The PDK used here is IHP SG13G2 with a modified .lib file: the timing, capacitance and power values were changed, while the .lef, .gds and wire RC files are unchanged. All results below are for the modified .lib, and differ from what the original PDK gives.

[src/rtl/alu_issue_ctrl.sv]
// RV32I ALU issue front end: decodes instructions into the ALU control word,
// selects operands, and captures ALU results through a two-stage pipeline.
module alu_issue_ctrl #(
  parameter int XLEN        = 32,
  parameter bit SUPPRESS_X0 = 1'b1
) (
  input  logic            clk,
  input  logic            reset,
  input  logic            in_valid,
  output logic            in_ready,
  input  logic [31:0]     in_instr,
  input  logic [XLEN-1:0] in_rs1,
  input  logic [XLEN-1:0] in_rs2,
  output logic [6:0]      ins,
  output logic [XLEN-1:0] SrcAE,
  output logic [XLEN-1:0] SrcBE,
  input  logic [XLEN-1:0] ALUResult,
  input  logic            Zero,
  input  logic            Sign,
  output logic            res_valid,
  input  logic            res_ready,
  output logic [XLEN-1:0] res_data,
  output logic            res_zero,
  output logic            res_sign,
  output logic [4:0]      res_rd,
  output logic            res_we,
  output logic            res_illegal
);

  localparam logic [6:0] OP_R   = 7'b0110011;
  localparam logic [6:0] OP_I   = 7'b0010011;
  localparam logic [6:0] OP_LD  = 7'b0000011;
  localparam logic [6:0] OP_ST  = 7'b0100011;
  localparam logic [6:0] OP_BR  = 7'b1100011;
  localparam logic [6:0] OP_LUI = 7'b0110111;

  logic [6:0]      opc;
  logic [2:0]      f3;
  logic            f7b5;
  logic            opb5;
  logic [4:0]      rd;
  logic [XLEN-1:0] i_imm;
  logic [XLEN-1:0] s_imm;
  logic [XLEN-1:0] u_imm;
  logic [XLEN-1:0] sh_imm;

  assign opc    = in_instr[6:0];
  assign f3     = in_instr[14:12];
  assign f7b5   = in_instr[30];
  assign opb5   = in_instr[5];
  assign rd     = in_instr[11:7];
  assign i_imm  = {{20{in_instr[31]}}, in_instr[31:20]};
  assign s_imm  = {{20{in_instr[31]}}, in_instr[31:25], in_instr[11:7]};
  assign u_imm  = {in_instr[31:12], 12'b0};
  assign sh_imm = {27'b0, in_instr[24:20]};

  logic [6:0]      d_ins;
  logic [XLEN-1:0] d_a;
  logic [XLEN-1:0] d_b;
  logic            d_we;
  logic            d_ill;

  always_comb begin
    d_ins = '0;
    d_a   = '0;
    d_b   = '0;
    d_we  = 1'b0;
    d_ill = 1'b0;
    unique case (1'b1)
      (opc == OP_R): begin
        d_ins = {opb5, f7b5, f3, 2'b10};
        d_a   = in_rs1;
        d_b   = in_rs2;
        d_we  = 1'b1;
      end
      (opc == OP_I): begin
        d_a  = in_rs1;
        d_we = 1'b1;
        if (f3 == 3'b001 || f3 == 3'b101) begin
          d_ins = {opb5, f7b5, f3, 2'b10};
          d_b   = sh_imm;
        end else begin
          d_ins = {opb5, 1'b0, f3, 2'b10};
          d_b   = i_imm;
        end
      end
      (opc == OP_LD): begin
        d_ins = {opb5, 6'b0};
        d_a   = in_rs1;
        d_b   = i_imm;
        d_we  = 1'b1;
      end
      (opc == OP_ST): begin
        d_ins = {opb5, 6'b0};
        d_a   = in_rs1;
        d_b   = s_imm;
      end
      (opc == OP_BR): begin
        d_ins = {opb5, f7b5, f3, 2'b01};
        d_a   = in_rs1;
        d_b   = in_rs2;
      end
      (opc == OP_LUI): begin
        d_ins = {opb5, f7b5, f3, 2'b00};
        d_b   = u_imm;
        d_we  = 1'b1;
      end
      default: d_ill = 1'b1;
    endcase
    if (SUPPRESS_X0 && rd == 5'd0) d_we = 1'b0;
  end

  logic       s1_valid;
  logic [4:0] s1_rd;
  logic       s1_we;
  logic       s1_ill;
  logic       s2_load;
  logic       accept;

  assign s2_load  = s1_valid & (~res_valid | res_ready);
  assign in_ready = ~reset & (~s1_valid | s2_load);
  assign accept   = in_valid & in_ready;

  always_ff @(posedge clk) begin
    if (reset) begin
      s1_valid <= 1'b0;
      ins      <= '0;
      SrcAE    <= '0;
      SrcBE    <= '0;
      s1_rd    <= '0;
      s1_we    <= 1'b0;
      s1_ill   <= 1'b0;
    end else begin
      s1_valid <= accept | (s1_valid & ~s2_load);
      if (accept) begin
        ins    <= d_ins;
        SrcAE  <= d_a;
        SrcBE  <= d_b;
        s1_rd  <= rd;
        s1_we  <= d_we;
        s1_ill <= d_ill;
      end
    end
  end

  // ALU output is combinational from S1, so it is captured on the S1->S2 move
  always_ff @(posedge clk) begin
    if (reset) begin
      res_valid   <= 1'b0;
      res_data    <= '0;
      res_zero    <= 1'b0;
      res_sign    <= 1'b0;
      res_rd      <= '0;
      res_we      <= 1'b0;
      res_illegal <= 1'b0;
    end else begin
      res_valid <= s2_load | (res_valid & ~res_ready);
      if (s2_load) begin
        res_data    <= ALUResult;
        res_zero    <= Zero;
        res_sign    <= Sign;
        res_rd      <= s1_rd;
        res_we      <= s1_we;
        res_illegal <= s1_ill;
      end
    end
  end

endmodule

[config.mk]
export PLATFORM = ihp-sg13g2
export DESIGN_NAME = alu_issue_ctrl
export DESIGN_NICKNAME = d
export VERILOG_FILES = /design/src/rtl/alu_issue_ctrl.sv
export SDC_FILE = /design/constraint.sdc
export NUM_CORES = 1
export LEC_CHECK = 0
export ABC_AREA = 1
export BUFFER_PORTS_ARGS = -buffer_cell sg13g2_buf_2
export CAP_MARGIN = 40
export CORE_MARGIN = 20
export CORE_UTILIZATION = 50
export CTS_BUF_LIST = sg13g2_buf_8
export CTS_CLUSTER_DIAMETER = 40
export CTS_CLUSTER_SIZE = 5
export DETAILED_ROUTE_END_ITERATION = 8
export LIB_FILES = /design/modified/sg13g2_stdcell_typ_1p20V_25C.lib
export PLACE_DENSITY = 0.81
export SYNTH_ARGS = -nofsm -noshare
export SYNTH_HDL_FRONTEND = slang
export SYNTH_SLANG_ARGS = --single-unit
[constraint.sdc]
create_clock -name clk -period 3.5 [get_ports clk]
set_clock_uncertainty 0.15 [all_clocks]
set_input_delay 0.7 -clock clk [delete_from_list [all_inputs] [get_ports clk]]
set_output_delay 0.7 -clock clk [all_outputs]
set_load 0.1 [all_outputs]
[ihp-sg13g2_excerpts/config.mk]
# Excerpt of ihp-sg13g2/config.mk
# A value set with ?= is a default, which the design's own settings replace.
export DONT_USE_CELLS += \
sg13g2_lgcp_1 \
sg13g2_sighold \
sg13g2_slgcp_1 \
sg13g2_dfrbp_2
export IO_PLACER_V ?= Metal2
export IO_PLACER_H ?= Metal3
export MIN_ROUTING_LAYER    ?= Metal2
export MAX_ROUTING_LAYER    ?= Metal5
[ihp-sg13g2_excerpts/tech.lef]
# Excerpt of ihp-sg13g2/lef/sg13g2_tech.lef
LAYER Metal2
  TYPE ROUTING ;
  DIRECTION VERTICAL ;
  PITCH 0.48 ;
  WIDTH 0.20 ;
END Metal2
LAYER Metal3
  TYPE ROUTING ;
  DIRECTION HORIZONTAL ;
  PITCH 0.42 ;
  WIDTH 0.20 ;
END Metal3
LAYER Metal4
  TYPE ROUTING ;
  DIRECTION VERTICAL ;
  PITCH 0.48 ;
  WIDTH 0.20 ;
END Metal4
LAYER Metal5
  TYPE ROUTING ;
  DIRECTION HORIZONTAL ;
  PITCH 0.42 ;
  WIDTH 0.20 ;
END Metal5
# Excerpt of ihp-sg13g2/lef/sg13g2_stdcell.lef
SITE CoreSite
  CLASS CORE ;
  SIZE 0.48 BY 3.78 ;
END CoreSite
[ihp-sg13g2_excerpts/setRC.tcl]
# Excerpt of ihp-sg13g2/setRC.tcl
# kohm/um and pF/um, for estimates until the routed wires are extracted.
set_layer_rc -layer Metal2 -resistance 2.53519E-03 -capacitance 1.69121E-04
set_layer_rc -layer Metal3 -resistance 1.54329E-03 -capacitance 1.82832E-04
set_layer_rc -layer Metal4 -resistance 6.31424E-04 -capacitance 1.66454E-04
set_layer_rc -layer Metal5 -resistance 6.84051E-04 -capacitance 8.57431E-05
set_wire_rc -signal -resistance 2.07259E-03 -capacitance 1.73072E-04
set_wire_rc -clock -resistance 2.48603E-03 -capacitance 1.44812E-04
[ihp-sg13g2_excerpts/modified/cells.lib]
/* Modified .lib (not the original IHP SG13G2 values) */
/* Excerpt of the modified library that the flow read. Cells: for some kinds of gate, the type with
   the most total area after synthesis of the first run. Some cells of the worst setup path after
   synthesis of the first run are included. Delay tables are given for some arcs of that path, cut
   to the rows and columns near its slews and loads. The other tables are samples, cut to their
   first index points. Other cells, attributes and tables are omitted. */
/* /design/modified/sg13g2_stdcell_typ_1p20V_25C.lib (modified) */
library (sg13g2_stdcell_typ_1p20V_25C) {
  delay_model : table_lookup;
  capacitive_load_unit (1,pf);
  leakage_power_unit : "1pW";
  time_unit : "1ns";
  voltage_unit : "1V";
  nom_voltage : 1.2;
  power_lut_template (POWER_7x7ds1) {
    variable_1 : input_transition_time;
    variable_2 : total_output_net_capacitance;
  }
  lu_table_template (TIMING_DELAY_7x7ds1) {
    variable_1 : input_net_transition;
    variable_2 : total_output_net_capacitance;
  }
  power_lut_template (passive_POWER_7x1ds1) {
    variable_1 : input_transition_time;
  }
  cell (sg13g2_a21oi_1) {
    area : 9.072;
    cell_leakage_power : 136.228;
    pin (Y) {
      direction : "output";
      function : "!((A1*A2)+B1)";
      timing () {
        related_pin : "A1";
        timing_sense : negative_unate;
        timing_type : combinational;
        cell_rise (TIMING_DELAY_7x7ds1) {
          index_1 ("0.0186, 0.0966, 0.174");
          index_2 ("0.001, 0.0234");
          values ( \
            "0.0623906, 0.237675", \
            "0.0966216, 0.280845", \
            "0.11536, 0.317141" \
          );
        }
      }
    }
    pin (A1) {
      direction : "input";
      capacitance : 0.00262211;
    }
    pin (A2) {
      direction : "input";
      capacitance : 0.00265306;
    }
    pin (B1) {
      direction : "input";
      capacitance : 0.00250411;
    }
  }
  cell (sg13g2_and3_1) {
    area : 12.7008;
    cell_leakage_power : 133.462;
    pin (X) {
      direction : "output";
      function : "(A*B*C)";
      timing () {
        related_pin : "A";
        timing_sense : positive_unate;
        timing_type : combinational;
        cell_rise (TIMING_DELAY_7x7ds1) {
          index_1 ("0.0186, 0.0966");
          index_2 ("0.001, 0.0234");
          values ( \
            "0.148336, 0.273088", \
            "0.200805, 0.3264" \
          );
        }
      }
    }
    pin (A) {
      direction : "input";
      capacitance : 0.00243429;
    }
    pin (B) {
      direction : "input";
      capacitance : 0.00241383;
    }
    pin (C) {
      direction : "input";
      capacitance : 0.00242158;
    }
  }
  cell (sg13g2_buf_1) {
    area : 7.2576;
    pin (X) {
      direction : "output";
      function : "A";
      timing () {
        related_pin : "A";
        timing_sense : positive_unate;
        timing_type : combinational;
        cell_fall (TIMING_DELAY_7x7ds1) {
          index_1 ("0.0186, 0.0966, 0.174, 0.3294");
          index_2 ("0.001, 0.0234, 0.039");
          values ( \
            "0.0600761, 0.122996, 0.162762", \
            "0.0974487, 0.162035, 0.201877", \
            "0.12018, 0.186349, 0.226315", \
            "0.151307, 0.221831, 0.261689" \
          );
        }
      }
    }
    pin (A) {
      direction : "input";
      capacitance : 0.0024671;
    }
  }
  cell (sg13g2_buf_8) {
    area : 23.5872;
    cell_leakage_power : 651.129;
    pin (X) {
      direction : "output";
      function : "A";
    }
    pin (A) {
      direction : "input";
      capacitance : 0.0093367;
    }
  }
  cell (sg13g2_dfrbpq_1) {
    area : 48.9888;
    cell_leakage_power : 663.671;
    pin (Q) {
      direction : "output";
      function : "IQ";
      timing () {
        related_pin : "CLK";
        timing_sense : non_unate;
        timing_type : rising_edge;
        cell_rise (TIMING_DELAY_7x7ds1) {
          index_1 ("0.0186, 0.0966");
          index_2 ("0.001, 0.0234");
          values ( \
            "0.151623, 0.214909", \
            "0.188067, 0.251911" \
          );
        }
      }
    }
    pin (CLK) {
      direction : "input";
      capacitance : 0.00365598;
      internal_power () {
        rise_power (passive_POWER_7x1ds1) {
          index_1 ("0.0186, 0.0966");
          values ( \
            "0.0161283, 0.0155643" \
          );
        }
      }
    }
    pin (D) {
      direction : "input";
      capacitance : 0.0018739;
    }
    pin (RESET_B) {
      direction : "input";
      capacitance : 0.00671439;
    }
    ff (IQ,IQN) {
      clear : "RESET_B'";
      clocked_on : "CLK";
      next_state : "D";
    }
  }
  cell (sg13g2_inv_1) {
    area : 5.4432;
    cell_leakage_power : 62.3732;
    pin (Y) {
      direction : "output";
      function : "!(A)";
      timing () {
        related_pin : "A";
        timing_sense : negative_unate;
        timing_type : combinational;
        cell_rise (TIMING_DELAY_7x7ds1) {
          index_1 ("0.0186, 0.0966, 0.174");
          index_2 ("0.001, 0.0234");
          values ( \
            "0.0294075, 0.121403", \
            "0.0569618, 0.182152", \
            "0.0707268, 0.230273" \
          );
        }
      }
      internal_power () {
        related_pin : "A";
        rise_power (POWER_7x7ds1) {
          index_1 ("0.0186, 0.0966");
          index_2 ("0.001, 0.0234, 0.039");
          values ( \
            "0.00226237, 0.00290927, 0.00290037", \
            "0.0022617, 0.00254917, 0.00266339" \
          );
        }
      }
    }
    pin (A) {
      direction : "input";
      capacitance : 0.00249468;
    }
  }
  cell (sg13g2_nand4_1) {
    area : 10.8864;
    cell_leakage_power : 158.419;
    pin (Y) {
      direction : "output";
      function : "!(A*B*C*D)";
      timing () {
        related_pin : "A";
        timing_sense : negative_unate;
        timing_type : combinational;
        cell_rise (TIMING_DELAY_7x7ds1) {
          index_1 ("0.0186, 0.0966, 0.174");
          index_2 ("0.001, 0.0234");
          values ( \
            "0.046605, 0.155187", \
            "0.0898183, 0.229137", \
            "0.111272, 0.288108" \
          );
        }
      }
    }
    pin (A) {
      direction : "input";
      capacitance : 0.00376105;
    }
    pin (B) {
      direction : "input";
      capacitance : 0.00394355;
    }
    pin (C) {
      direction : "input";
      capacitance : 0.00396808;
    }
    pin (D) {
      direction : "input";
      capacitance : 0.00392914;
    }
  }
  cell (sg13g2_nor2_1) {
    area : 7.2576;
    pin (Y) {
      direction : "output";
      function : "!(A+B)";
      timing () {
        related_pin : "A";
        timing_sense : negative_unate;
        timing_type : combinational;
        cell_rise (TIMING_DELAY_7x7ds1) {
          index_1 ("0.0966, 0.174");
          index_2 ("0.039, 0.0648, 0.108, 0.18");
          values ( \
            "0.279415, 0.420759, 0.656847, 1.04984", \
            "0.306305, 0.447741, 0.68405, 1.07744" \
          );
        }
      }
    }
    pin (A) {
      direction : "input";
      capacitance : 0.00361841;
    }
    pin (B) {
      direction : "input";
      capacitance : 0.00347368;
    }
  }
  cell (sg13g2_nor3_1) {
    area : 9.072;
    cell_leakage_power : 97.9366;
    pin (Y) {
      direction : "output";
      function : "!(A+B+C)";
      internal_power () {
        related_pin : "C";
        rise_power (POWER_7x7ds1) {
          index_1 ("0.0186, 0.0966");
          index_2 ("0.001, 0.0234, 0.039");
          values ( \
            "0.00363882, 0.00403909, 0.00403121", \
            "0.00347346, 0.00377629, 0.00379477" \
          );
        }
      }
    }
    pin (A) {
      direction : "input";
      capacitance : 0.00358307;
    }
    pin (B) {
      direction : "input";
      capacitance : 0.00359649;
    }
    pin (C) {
      direction : "input";
      capacitance : 0.00344952;
    }
  }
  cell (sg13g2_o21ai_1) {
    area : 9.072;
    cell_leakage_power : 140.57;
    pin (Y) {
      direction : "output";
      function : "!((A1+A2)*B1)";
      timing () {
        related_pin : "A1";
        timing_sense : negative_unate;
        timing_type : combinational;
        cell_rise (TIMING_DELAY_7x7ds1) {
          index_1 ("0.0186, 0.0966, 0.174");
          index_2 ("0.001, 0.0234");
          values ( \
            "0.082215, 0.275061", \
            "0.117278, 0.314919", \
            "0.140077, 0.349031" \
          );
        }
      }
    }
    pin (A1) {
      direction : "input";
      capacitance : 0.00357384;
    }
    pin (A2) {
      direction : "input";
      capacitance : 0.00354104;
    }
    pin (B1) {
      direction : "input";
      capacitance : 0.00340221;
    }
  }
  cell (sg13g2_tiehi) {
    area : 7.2576;
    cell_leakage_power : 48.1949;
    pin (L_HI) {
      direction : "output";
      function : "1";
    }
  }
}
Results with the modified .lib:
Use of the excerpt's cells after synthesis of the first run
Cells by type: dfrbpq_1 (number 121, total area 5927.6 um^2); nor3_1 (number 117, total area 1061.4 um^2); inv_1 (number 171, total area 930.8 um^2); nor2_1 (number 114, total area 827.4 um^2); a21oi_1 (number 85, total area 771.1 um^2); buf_8 (number 19, total area 448.2 um^2); buf_1 (number 18, total area 130.6 um^2); o21ai_1 (number 2, total area 18.1 um^2); and3_1 (number 1, total area 12.7 um^2); nand4_1 (number 1, total area 10.9 um^2); tiehi (number 1, total area 7.3 um^2); types not in the excerpt (14) (number 185, total area 2032.1 um^2); total (number 835, total area 12178.2 um^2).

Cell delays on the worst setup path before layout of the first run
Ideal clock, no wire load.

Path type: input to output. Input arrival: 0.7000 ns.

Arcs: buf_1 (arc A -> X, transitions fall -> fall, input slew 0.0000 ns, fanout 6, load 0.0195 pF, arc delay 0.1028 ns); buf_1 (arc A -> X, transitions fall -> fall, input slew 0.0777 ns, fanout 10, load 0.0254 pF, arc delay 0.1576 ns); buf_1 (arc A -> X, transitions fall -> fall, input slew 0.0980 ns, fanout 10, load 0.0364 pF, arc delay 0.1957 ns); nor2_1 (arc A -> Y, transitions fall -> rise, input slew 0.1356 ns, fanout 1, load 0.1000 pF, arc delay 0.6268 ns).

Arrival time: 1.7829 ns. Data required time: 2.6500 ns. Setup slack: 0.8671 ns.

Results with the modified .lib:
==> impl_results.md, run 1 <==
- Pwr dens: 313 nW/um^2
- Post-Syn Instances: 835
- Gr ovfl total: 0
- Worst-Margin Slew: 0.608 ns
- Failing checks: fanout limit
- Clk pin slew, worst setup/hold paths: 0.03 ns
- First-pass GRT wire length: 43,400 um
- CTS tree: done
- Max frequency: 437 MHz
- DP HPWL: 23,100 um
- Clock Sinks: 121
- Worst-path cell chain: buf_2, nor4_2, inv_4, nor2_2, o21ai_1, nor3_2, buf_1, nor3_2, nor2b_2
- Final Critical Period: 2.29 ns
- Die footprint: 38,400 um^2
- Reg2reg start: res_valid
- Core area: 23,500 um^2
- Slowest cell on crit path: buf_1
- Placed Cells incl. Taps: 1,224
- Nets: 1,409
- Via-to-Cell Ratio: 4.83
- Post-synth top area cell: dfrbpq_1
- Internal: 4.15 mW
- Share of cells above drive strength 1: 0.289
- R2R setup slack: 1.62 ns
- Slew Limit Fails: 0
- Critical path startpoint: in_instr[2]
- H-tree Lvls: 5
- Antenna Violating Nets Remaining: 0
- GPL Wtd Cong: 0.575
- DRC violations left: 0
- Max Fanout on Critical Path: 8
- FF+latch count, synth: 121
- Horiz. Die Dim: 196 um
- Flop pwr share: 0.564
- Setup TNS: 0 ns
- TritonCTS Buffers: 49
- Synth warn: 1
- R2r endpoint: SrcBE[30]
- Share of the synthesized area in the top cell type: 0.487
- Sw Ratio: 0.184
- Status: finished, violations left
- Worst skew pair latency: 0.36 ns
- CP arrival: 2.38 ns
- Pin count of the biggest net entering global routing: 17
- Clk pwr share: 0.335
- RSZ-0062 raised after global routing: false
- Leak pwr: 509 nW
- Overall Global Routing Usage: 0.0987
- Relative max-transition margin: 0.758
- Row cnt: 40
- Final hold viol count: 0
- Max-fanout violation count: 1
- I/O pins: 248
- Switch Pwr: 0.938 mW
- Layout Utilization: 0.692
- # Taps: 0
- Worst setup SP type: input port
- Via Count: 6,181
- Final WS setup: 1.21 ns
- Max cap viols: 0
- Initial Util: 0.518
- Final cell count without fillers: 1,280
- Hold crit path type: register to register
- Die height: 196 um
- Crit path to: SrcBE[14]
- N_diodes: 0
- Initial antenna violation count: 0
- Max incr delay on CP: 0.38 ns
- Clock Tree Buf Depth: 3
- Peak VDD IR: 4.36 mV
- Final Setup Violations: 0
- Vias in the first global route: 6,352
- Fillers: 1,188
- Kind of end point of the critical path: register
- Req. time, crit path: 3.59 ns
- Post-synthesis sequential area ratio: 0.487
- Fin crit share: 0.654
- Port Buffer Count: 247
- WL/cell: 22.2 um
- Combinational power share: 0.101
- # Post-CTS Setup Buffers: 0
- DR pass1 iterations: 4
- Root buf cell: buf_8
- Area growth from synthesis to layout: 33.5%
- R2R cell count: 11
- First DRT Iteration DRCs: 299
- Synth Area per Inst: 14.6 um^2
- CP Class: input port to register
- Post-place setup slack: 0.850 ns
- Cts repair resizes: 0
- Yosys cell types: 25
- Synth Cell Area: 12,200 um^2
- Area contributors post-synth: dfrbpq_1, nor3_1, inv_1
- Hold Buf Count CTS: 0
- WL final: 28,500 um
- Crit path top cell by count: nor3_2
-- area by class of cell --
class | instances | area, um^2 | area share
inverter | 184 | 1060 | 0.0653
multi-input combinational | 477 | 4410 | 0.271
sequential | 121 | 5930 | 0.364
clock inverter | 7 | 50.8 | 0.00312
timing repair buffer | 321 | 2780 | 0.171
clock buffer | 49 | 1160 | 0.0711
tie | 121 | 878 | 0.0540
-- power by group through the flow --
stage | clock [mW] | sequential, mW | combinational (mW)
floorplan | 0 | 3.09 | 0.189
global placement | 0 | 2.89 | 0.508
detailed placement | 0 | 2.89 | 0.513
CTS | 1.72 | 2.87 | 0.515
global route | 1.78 | 2.87 | 0.549
finish | 1.70 | 2.87 | 0.516
-- sequential cells by signal, summed over array words and instances (netlist names) --
signal and flops:
s1_ill 1, res_we 1, res_rd 5, s1_valid 1
s1_rd 5, s1_we 1, res_valid 1, res_zero 1
res_illegal 1, res_data 32, SrcAE 32, ins 7
SrcBE 32, res_sign 1
-- worst min-delay path by stage --
stage          slack [ns]  depth (start not counted)        end  startpoint
3_5_place_dp         0.14                          2  res_rd[3]    s1_rd[3]
2_1_floorplan        0.13                          2     res_we       s1_we
5_1_grt              0.16                          2  res_rd[4]    s1_rd[4]
6_report             0.15                          2  res_rd[4]    s1_rd[4]
3_3_place_gp         0.14                          2  res_rd[3]    s1_rd[3]
4_1_cts              0.15                          2  res_rd[4]    s1_rd[4]
-- per-stage QoR --
stage | power [mW] | hold slack [ns] | instance area (um^2)
global placement | 3.40 | 0.138 | 15100
CTS | 5.10 | 0.148 | 16300
finish | 5.09 | 0.149 | 16300
global route | 5.20 | 0.161 | 16300
floorplan | 3.28 | 0.130 | 13000
detailed placement | 3.41 | 0.138 | 15100
-- critical path: cells and delay by family --
family / cells / cell delay [ns]
AND/OR/NAND/NOR: 5 / 0.78
AO/OA/AOI/OAI: 1 / 0.32
buffers and inverters: 3 / 0.57
-- cells in the mapped netlist --
library cell  count
nor3_1          117
o21ai_1           2
nor4_1            2
inv_4             4
buf_8            19
buf_4             4
nor2b_2          24
dfrbpq_1        121
nor2_1          114
tiehi             1
buf_1            18
nor4_2            1
buf_2            10
nor2_2            5
nor2b_1          99
and3_1            1
nand4_1           1
inv_8             2
a21oi_1          85
nor3_2           23
inv_1           171
nand3_1           1
a22oi_1           2
buf_16            1
inv_2             7
-- metal layers --
| layer | routed length, um | global-route usage |
|---|---|---|
| Metal2 | 15500 | 0.258 |
| Metal3 | 12200 | 0.149 |
| Metal4 | 806 | 0 |
| Metal5 | 0 | 0 |
-- layout by cell type, fill, tap and decap left out --
cell type,Yosys,routed
nor4_2,1,1
nor3_2,23,23
inv_1,171,171
inv_2,7,14
nor3_1,117,117
nand3_1,1,1
buf_8,19,49
o21ai_1,2,2
nor4_1,2,2
nand4_1,1,1
nor2_1,114,114
inv_8,2,2
tiehi,1,121
buf_1,18,73
and3_1,1,1
nor2_2,5,5
dfrbpq_1,121,121
nor2b_2,24,24
buf_2,10,248
a21oi_1,85,85
nor2b_1,99,99
a22oi_1,2,2
inv_4,4,4
-- kinds of logic after synthesis --
group	synth area share
AND/OR/NAND/NOR	0.295
buffers and inverters	0.151
other	0.000596
flip-flops	0.487
AO/OA/AOI/OAI	0.0666
No activity file was read; power rests on OpenSTA's default activity.
==> inputs of run 2 (changes only) <==
- ABC_AREA: 1 -> 0
- PLACE_DENSITY: 0.81 -> 0.84
- clock period: 3.5 -> 2.35 ns (I/O delays scaled with it)
Results with the modified .lib:
==> impl_results.md, run 2 <==
- Overall Global Routing Usage: 0.103 (+0.00401)
- Max frequency: 528 MHz
- Horiz. Die Dim: 183 um (-6.5%)
- Synth Area per Inst: 16.7 um^2 (+14%)
- Top Usage Layer GRT: Metal2
- GPL Wtd Cong: 0.609 (+5.9%)
- Most frequent cells in the layout: buf_2, nand2_1, dfrbpq_1, tiehi, buf_1
- Final Critical Period: 1.90 ns
- Initial Util: 0.513 (-0.00493)
- Worst-Margin Slew: 0.342 ns (-0.266 ns)
- Max cap viols: 0 (unchanged)
- Critical path startpoint: res_ready
- Area growth from synthesis to layout: 41.8%
- Synth Flop Type: dfrbpq_1
- Die height: 183 um (-6.5%)
- Crit path to: in_ready
- Top Registers: SrcAE: 32 flops, SrcBE: 32 flops, res_data: 32 flops
- Port Buffer Count: 247 (unchanged)
- Status: finished, violations left
- Hold Buf Count CTS: 0 (unchanged)
- Via-to-Cell Ratio: 5.10 (+5.7%)
- Reg2reg start: res_valid
- Worst setup SP type: input port
- Setup TNS: 0 ns (unchanged)
- DRC violations left: 0 (unchanged)
- Max-fanout violation count: 1 (unchanged)
- Leak pwr: 425 nW (-16%)
- Vias in the first global route: 5,555 (-13%)
- FF+latch count, synth: 121 (unchanged)
- Req. time, crit path: 1.73 ns (-1.86 ns)
- Hold crit path type: register to register
- Commonest non-fill, non-tap cell in the layout: buf_2
- R2R setup slack: 0.56 ns (-1.06 ns)
- R2R cell count: 6 (-5)
- Synth warn: 1 (unchanged)
- Clock Sinks: 121 (unchanged)
- Metal4 Usage GRT: 0 (unchanged)
- Die footprint: 33,600 um^2 (-13%)
- Yosys cell types: 30 (+20%)
- Fin crit share: 0.807
- WL final: 26,300 um (-7.7%)
- Max incr delay on CP: 0.36 ns (-0.02 ns)
- Crit path top cell by count: buf_2
- Final hold viol count: 0 (unchanged)
- Hold path startpoint: SrcAE[23]
- Kind of end point of the critical path: primary output
- Post-synthesis sequential area ratio: 0.578 (+0.0910)
- Share of cells above drive strength 1: 0.300 (+0.0105)
- Crit path buffers/inverters: 2 (-1)
- I/O pins: 248 (unchanged)
- Worst-path cell chain: buf_2, nand3b_1, nor2b_1, buf_2
- Antenna Violating Nets Remaining: 0 (unchanged)
- Post-synth top area cell: dfrbpq_1
- Fillers: 934 (-21%)
- Largest delay share family, worst path: simple AND/OR/NAND/NOR gates
- Grt Metal3 use: 0.159 (+0.00953)
- Synth Cell Area: 10,300 um^2 (-16%)
- Row cnt: 37 (-7.5%)
- Via Count: 5,383 (-13%)
- Share of the synthesized area in the top cell type: 0.578 (+0.0910)
- Clock Tree Buf Depth: 3 (unchanged)
- Slew Limit Fails: 0 (unchanged)
- TritonCTS Buffers: 49 (unchanged)
- Area contributors post-synth: dfrbpq_1, nand2_1, o21ai_1
- CTS tree: done
- # Post-CTS Setup Buffers: 0 (unchanged)
- RSZ-0062 raised after global routing: false
- Worst skew pair latency: 0.35 ns (about the same)
- Core area: 20,000 um^2 (-15%)
- H-tree Lvls: 5 (unchanged)
- Hold-critical path depth: 2 (unchanged)
- First DRT Iteration DRCs: 302 (+1.0%)
- Pwr dens: 505 nW/um^2 (+61%)
- Failing checks: fanout limit
- Initial antenna violation count: 0 (unchanged)
- Final Setup Violations: 0 (unchanged)
- # Taps: 0 (unchanged)
- First-pass GRT wire length: 38,800 um (-11%)
- Worst path depth: 4 (-5)
- DR pass1 iterations: 5 (+1)
- Smallest hold slack: 0.175 ns (+0.0254 ns)
- R2r endpoint: SrcBE[9]
- Cell with the most instances after synthesis: nand2_1
- Gr ovfl total: 0 (unchanged)
- Relative max-transition margin: 0.864 (+0.106)
- Post-Syn Instances: 615 (-26%)
- Cts repair resizes: 0 (unchanged)
- CP arrival: 1.28 ns (-1.10 ns)
- Nets: 1,184 (-16%)
- CP Class: input port to primary output
- Slowest cell on crit path: nand3b_1
- Peak VDD IR: 6.48 mV (+49%)
- DP HPWL: 21,400 um (-7.4%)
- WL/cell: 24.9 um (+12%)
- Pin count of the biggest net entering global routing: 17 (unchanged)
- Clk pin slew, worst setup/hold paths: 0.03 ns (about the same)
- Max Fanout on Critical Path: 5 (-3)
- Top cells by count, synth: nand2_1, dfrbpq_1, o21ai_1
- Metal2 Track Usage GR: 0.264 (+0.00660)
- Root buf cell: buf_8
- N_diodes: 0 (unchanged)
run 2: through the flow:
stage / cells / cell area, um^2 / worst slack, ns / utilization / power [mW]
global placement: 999 / 13300 / 0.224 / 0.667 / 4.84
global route: 1055 / 14600 / 0.304 / 0.728 / 7.50
floorplan: 735 / 11100 / 0.247 / - / 4.66
CTS: 1055 / 14600 / 0.409 / 0.728 / 7.37
finish: 1055 / 14600 / 0.454 / 0.728 / 7.34
detailed placement: 999 / 13300 / 0.173 / 0.667 / 4.85
run 2: per-layer routing:
layer	vias to the layer above	routed length [um]	share of wire
Metal5	-	24	0.00091
Metal4	2	971	0.037
Metal3	131	11400	0.43
Metal2	2344	13900	0.53
Metal1	2906	-	-
run 2: cell families (layout without fill, tap and decap cells):
kind of cell	count (synthesis)	after routing	share of synthesized area
compound gates	153	153	0.144
simple gates	244	244	0.199
xor+xnor	1	1	0.00141
buf+inv	94	414	0.0748
flops	121	121	0.578
other cells	1	121	0.000707
mux	1	1	0.00177
run 2: power by group:
| group | total (mW) | internal, mW | switching [mW] |
|---|---|---|---|
| Combinational | 0.593 | 0.174 | 0.418 |
| Clock | 2.52 | 1.71 | 0.810 |
| Sequential | 4.23 | 4.20 | 0.0286 |
run 2: worst min-delay path, cell delays in order (launching register included):
cell	delay [ns]
dfrbpq_1	0.17
nand2_1	0.06
o21ai_1	0.05
run 2: worst min-delay path by stage:
stage / end / slack [ns]
floorplan: s1_we / 0.16
global placement: SrcAE[7] / 0.17
detailed placement: SrcAE[23] / 0.17
CTS: SrcAE[7] / 0.16
global route: SrcAE[7] / 0.16
finish: SrcAE[23] / 0.17
run 2: cell type report:
| cell class | instances | area, um^2 | share of cell area |
|---|---|---|---|
| Sequential cell | 121 | 5930 | 0.407 |
| Multi-Input combinational cell | 399 | 3560 | 0.245 |
| Timing Repair Buffer | 317 | 2760 | 0.190 |
| Clock buffer | 49 | 1160 | 0.0794 |
| Tie cell | 121 | 878 | 0.0603 |
| Inverter | 41 | 223 | 0.0153 |
| Clock inverter | 7 | 50.8 | 0.00349 |
==> inputs of run 3 (changes only) <==
- clock period: 2.35 -> 1.8 ns (I/O delays scaled with it)
Results with the modified .lib:
==> impl_results.md, run 3 (synthesized netlist as in run 2, its figures left out) <==
- Crit path buffers/inverters: 3 (+1)
- R2R cell count: 7 (+1)
- Initial antenna violation count: 0 (unchanged)
- Reg2reg start: s1_valid
- Overall Global Routing Usage: 0.105 (+0.00228)
- Pwr dens: 646 nW/um^2 (+28%)
- Failing checks: fanout limit
- WL/cell: 24.9 um (about the same)
- DR pass1 iterations: 4 (-1)
- Via Count: 5,444 (+1.1%)
- Root buf cell: buf_8
- Die footprint: 33,600 um^2 (unchanged)
- Horiz. Die Dim: 183 um (unchanged)
- TritonCTS Buffers: 49 (unchanged)
- Row cnt: 37 (unchanged)
- Max Fanout on Critical Path: 8 (+3)
- N_diodes: 0 (unchanged)
- Hold-critical path depth: 3 (+1)
- Final hold viol count: 0 (unchanged)
- Hold Buf Count CTS: 0 (unchanged)
- Clock Sinks: 121 (unchanged)
- CTS tree: done
- Share of cells above drive strength 1: 0.322 (+0.0226)
- Final WS setup: 0.223 ns (-0.231 ns)
- Worst skew pair latency: 0.35 ns (about the same)
- Layout Utilization: 0.747 (+0.0190)
- Peak VDD IR: 12.1 mV (+86%)
- Max incr delay on CP: 0.28 ns (-0.08 ns)
- Hold path endpoint: SrcAE[6]
- DP HPWL: 21,800 um (+1.8%)
- RSZ-0062 raised after global routing: false
- WL final: 26,700 um (+1.8%)
- Port Buffer Count: 247 (unchanged)
- Final Setup Violations: 0 (unchanged)
- Top Registers: SrcAE: 32 flops, SrcBE: 32 flops, res_data: 32 flops
- Worst-path cell chain: nand3b_1, buf_2, a21oi_1, buf_1, buf_8, nand2_1, o21ai_1
- Tot Pwr: 9.64 mW (+31%)
- Post-place setup slack: -0.00286 ns (-0.176 ns)
- DRC violations left: 0 (unchanged)
- Initial Util: 0.513 (unchanged)
- Pin count of the biggest net entering global routing: 17 (unchanged)
- Max frequency: 634 MHz
- Clk pin slew, worst setup/hold paths: 0.03 ns (about the same)
- Setup TNS: 0 ns (unchanged)
- H-tree Lvls: 5 (unchanged)
- Antenna Violating Nets Remaining: 0 (unchanged)
- Hold path startpoint: in_rs1[6]
- Req. time, crit path: 1.86 ns (+0.13 ns)
- Gr ovfl total: 0 (unchanged)
- Relative max-transition margin: 0.888 (+0.0243)
- Kind of end point of the critical path: register
- Hold crit path type: input port to register
- Largest delay share family, worst path: buffers and inverters
- Cts repair resizes: 0 (unchanged)
- I/O pins: 248 (unchanged)
- Status: finished, violations left
- Most frequent cells in the layout: buf_2, nand2_1, tiehi
- Core area: 20,000 um^2 (unchanged)
- Worst-Margin Slew: 0.281 ns (-0.0609 ns)
- Nets: 1,202 (+1.5%)
- Worst setup SP type: register
- Clock Tree Buf Depth: 3 (unchanged)
- R2r endpoint: ins[2]
- Fin crit share: 0.876
- First-pass GRT wire length: 39,800 um (+2.6%)
- Vias in the first global route: 5,669 (+2.1%)
- # Post-CTS Setup Buffers: 0 (unchanged)
- Max cap viols: 0 (unchanged)
- CP Class: register to register
- # Taps: 0 (unchanged)
- First DRT Iteration DRCs: 289 (-4.3%)
- Slowest cell on crit path: buf_1
- Die height: 183 um (unchanged)
- Slew Limit Fails: 0 (unchanged)
- Final Critical Period: 1.58 ns
- Max-fanout violation count: 1 (unchanged)
- Via-to-Cell Ratio: 5.07 (-0.66%)
- CP arrival: 1.63 ns (+0.35 ns)
- Commonest non-fill, non-tap cell in the layout: buf_2
- GPL Wtd Cong: 0.633 (+3.8%)
- Leak pwr: 413 nW (-2.8%)
- R2R setup slack: 0.22 ns (-0.34 ns)
- Area growth from synthesis to layout: 45.5%
==> run 3: cell type report <==
type                    instances  area (um^2)
flip-flops and latches        121         5930
fillers                       913         5070
multi-input cells             399         3560
repair buffers                335         3130
clock buffers                  49         1160
tie cells                     121          878
inverters                      41          223
clock inverters                 8         56.2
==> run 3: layer usage <==
layer | vias up | wire, um | GRT usage
Metal3 | 88 | 11700 | 0.164
Metal4 | 0 | 608 | 0
Metal1 | 2953 | - | -
Metal5 | - | 0 | 0
Metal2 | 2403 | 14400 | 0.268
==> run 3: power by group <==
part	internal [mW]	switching, mW
clock network	2.24	1.07
registers	5.48	0.0348
logic	0.261	0.554
total	7.98	1.66
==> run 3: worst max-delay path by stage <==
stage / startpoint / endpoint / slack (ns) / cells past startpoint
global route: s1_valid / SrcBE[22] / 0.1 / 7
global placement: res_ready / ins[4] / 0.03 / 8
floorplan: in_instr[3] / SrcBE[2] / 0.14 / 5
CTS: s1_valid / in_ready / 0.20 / 4
detailed placement: res_ready / SrcBE[7] / -0.003 / 8
finish: s1_valid / ins[2] / 0.22 / 7
==> run 3: metrics by stage <==
step,instances,hold WS [ns],area (um^2)
final,1074,0.0694,14900
after global routing,1074,0.0295,14900
after CTS,1074,0.0400,14900
after detailed placement,1017,0.172,13700
after global placement,1017,0.166,13700
after floorplan,735,0.158,11100
==> run 3: worst min-delay path, cell delays in order <==
cell and delay, ns:
buf_2 0.06, inv_1 0.04, o21ai_1 0.07
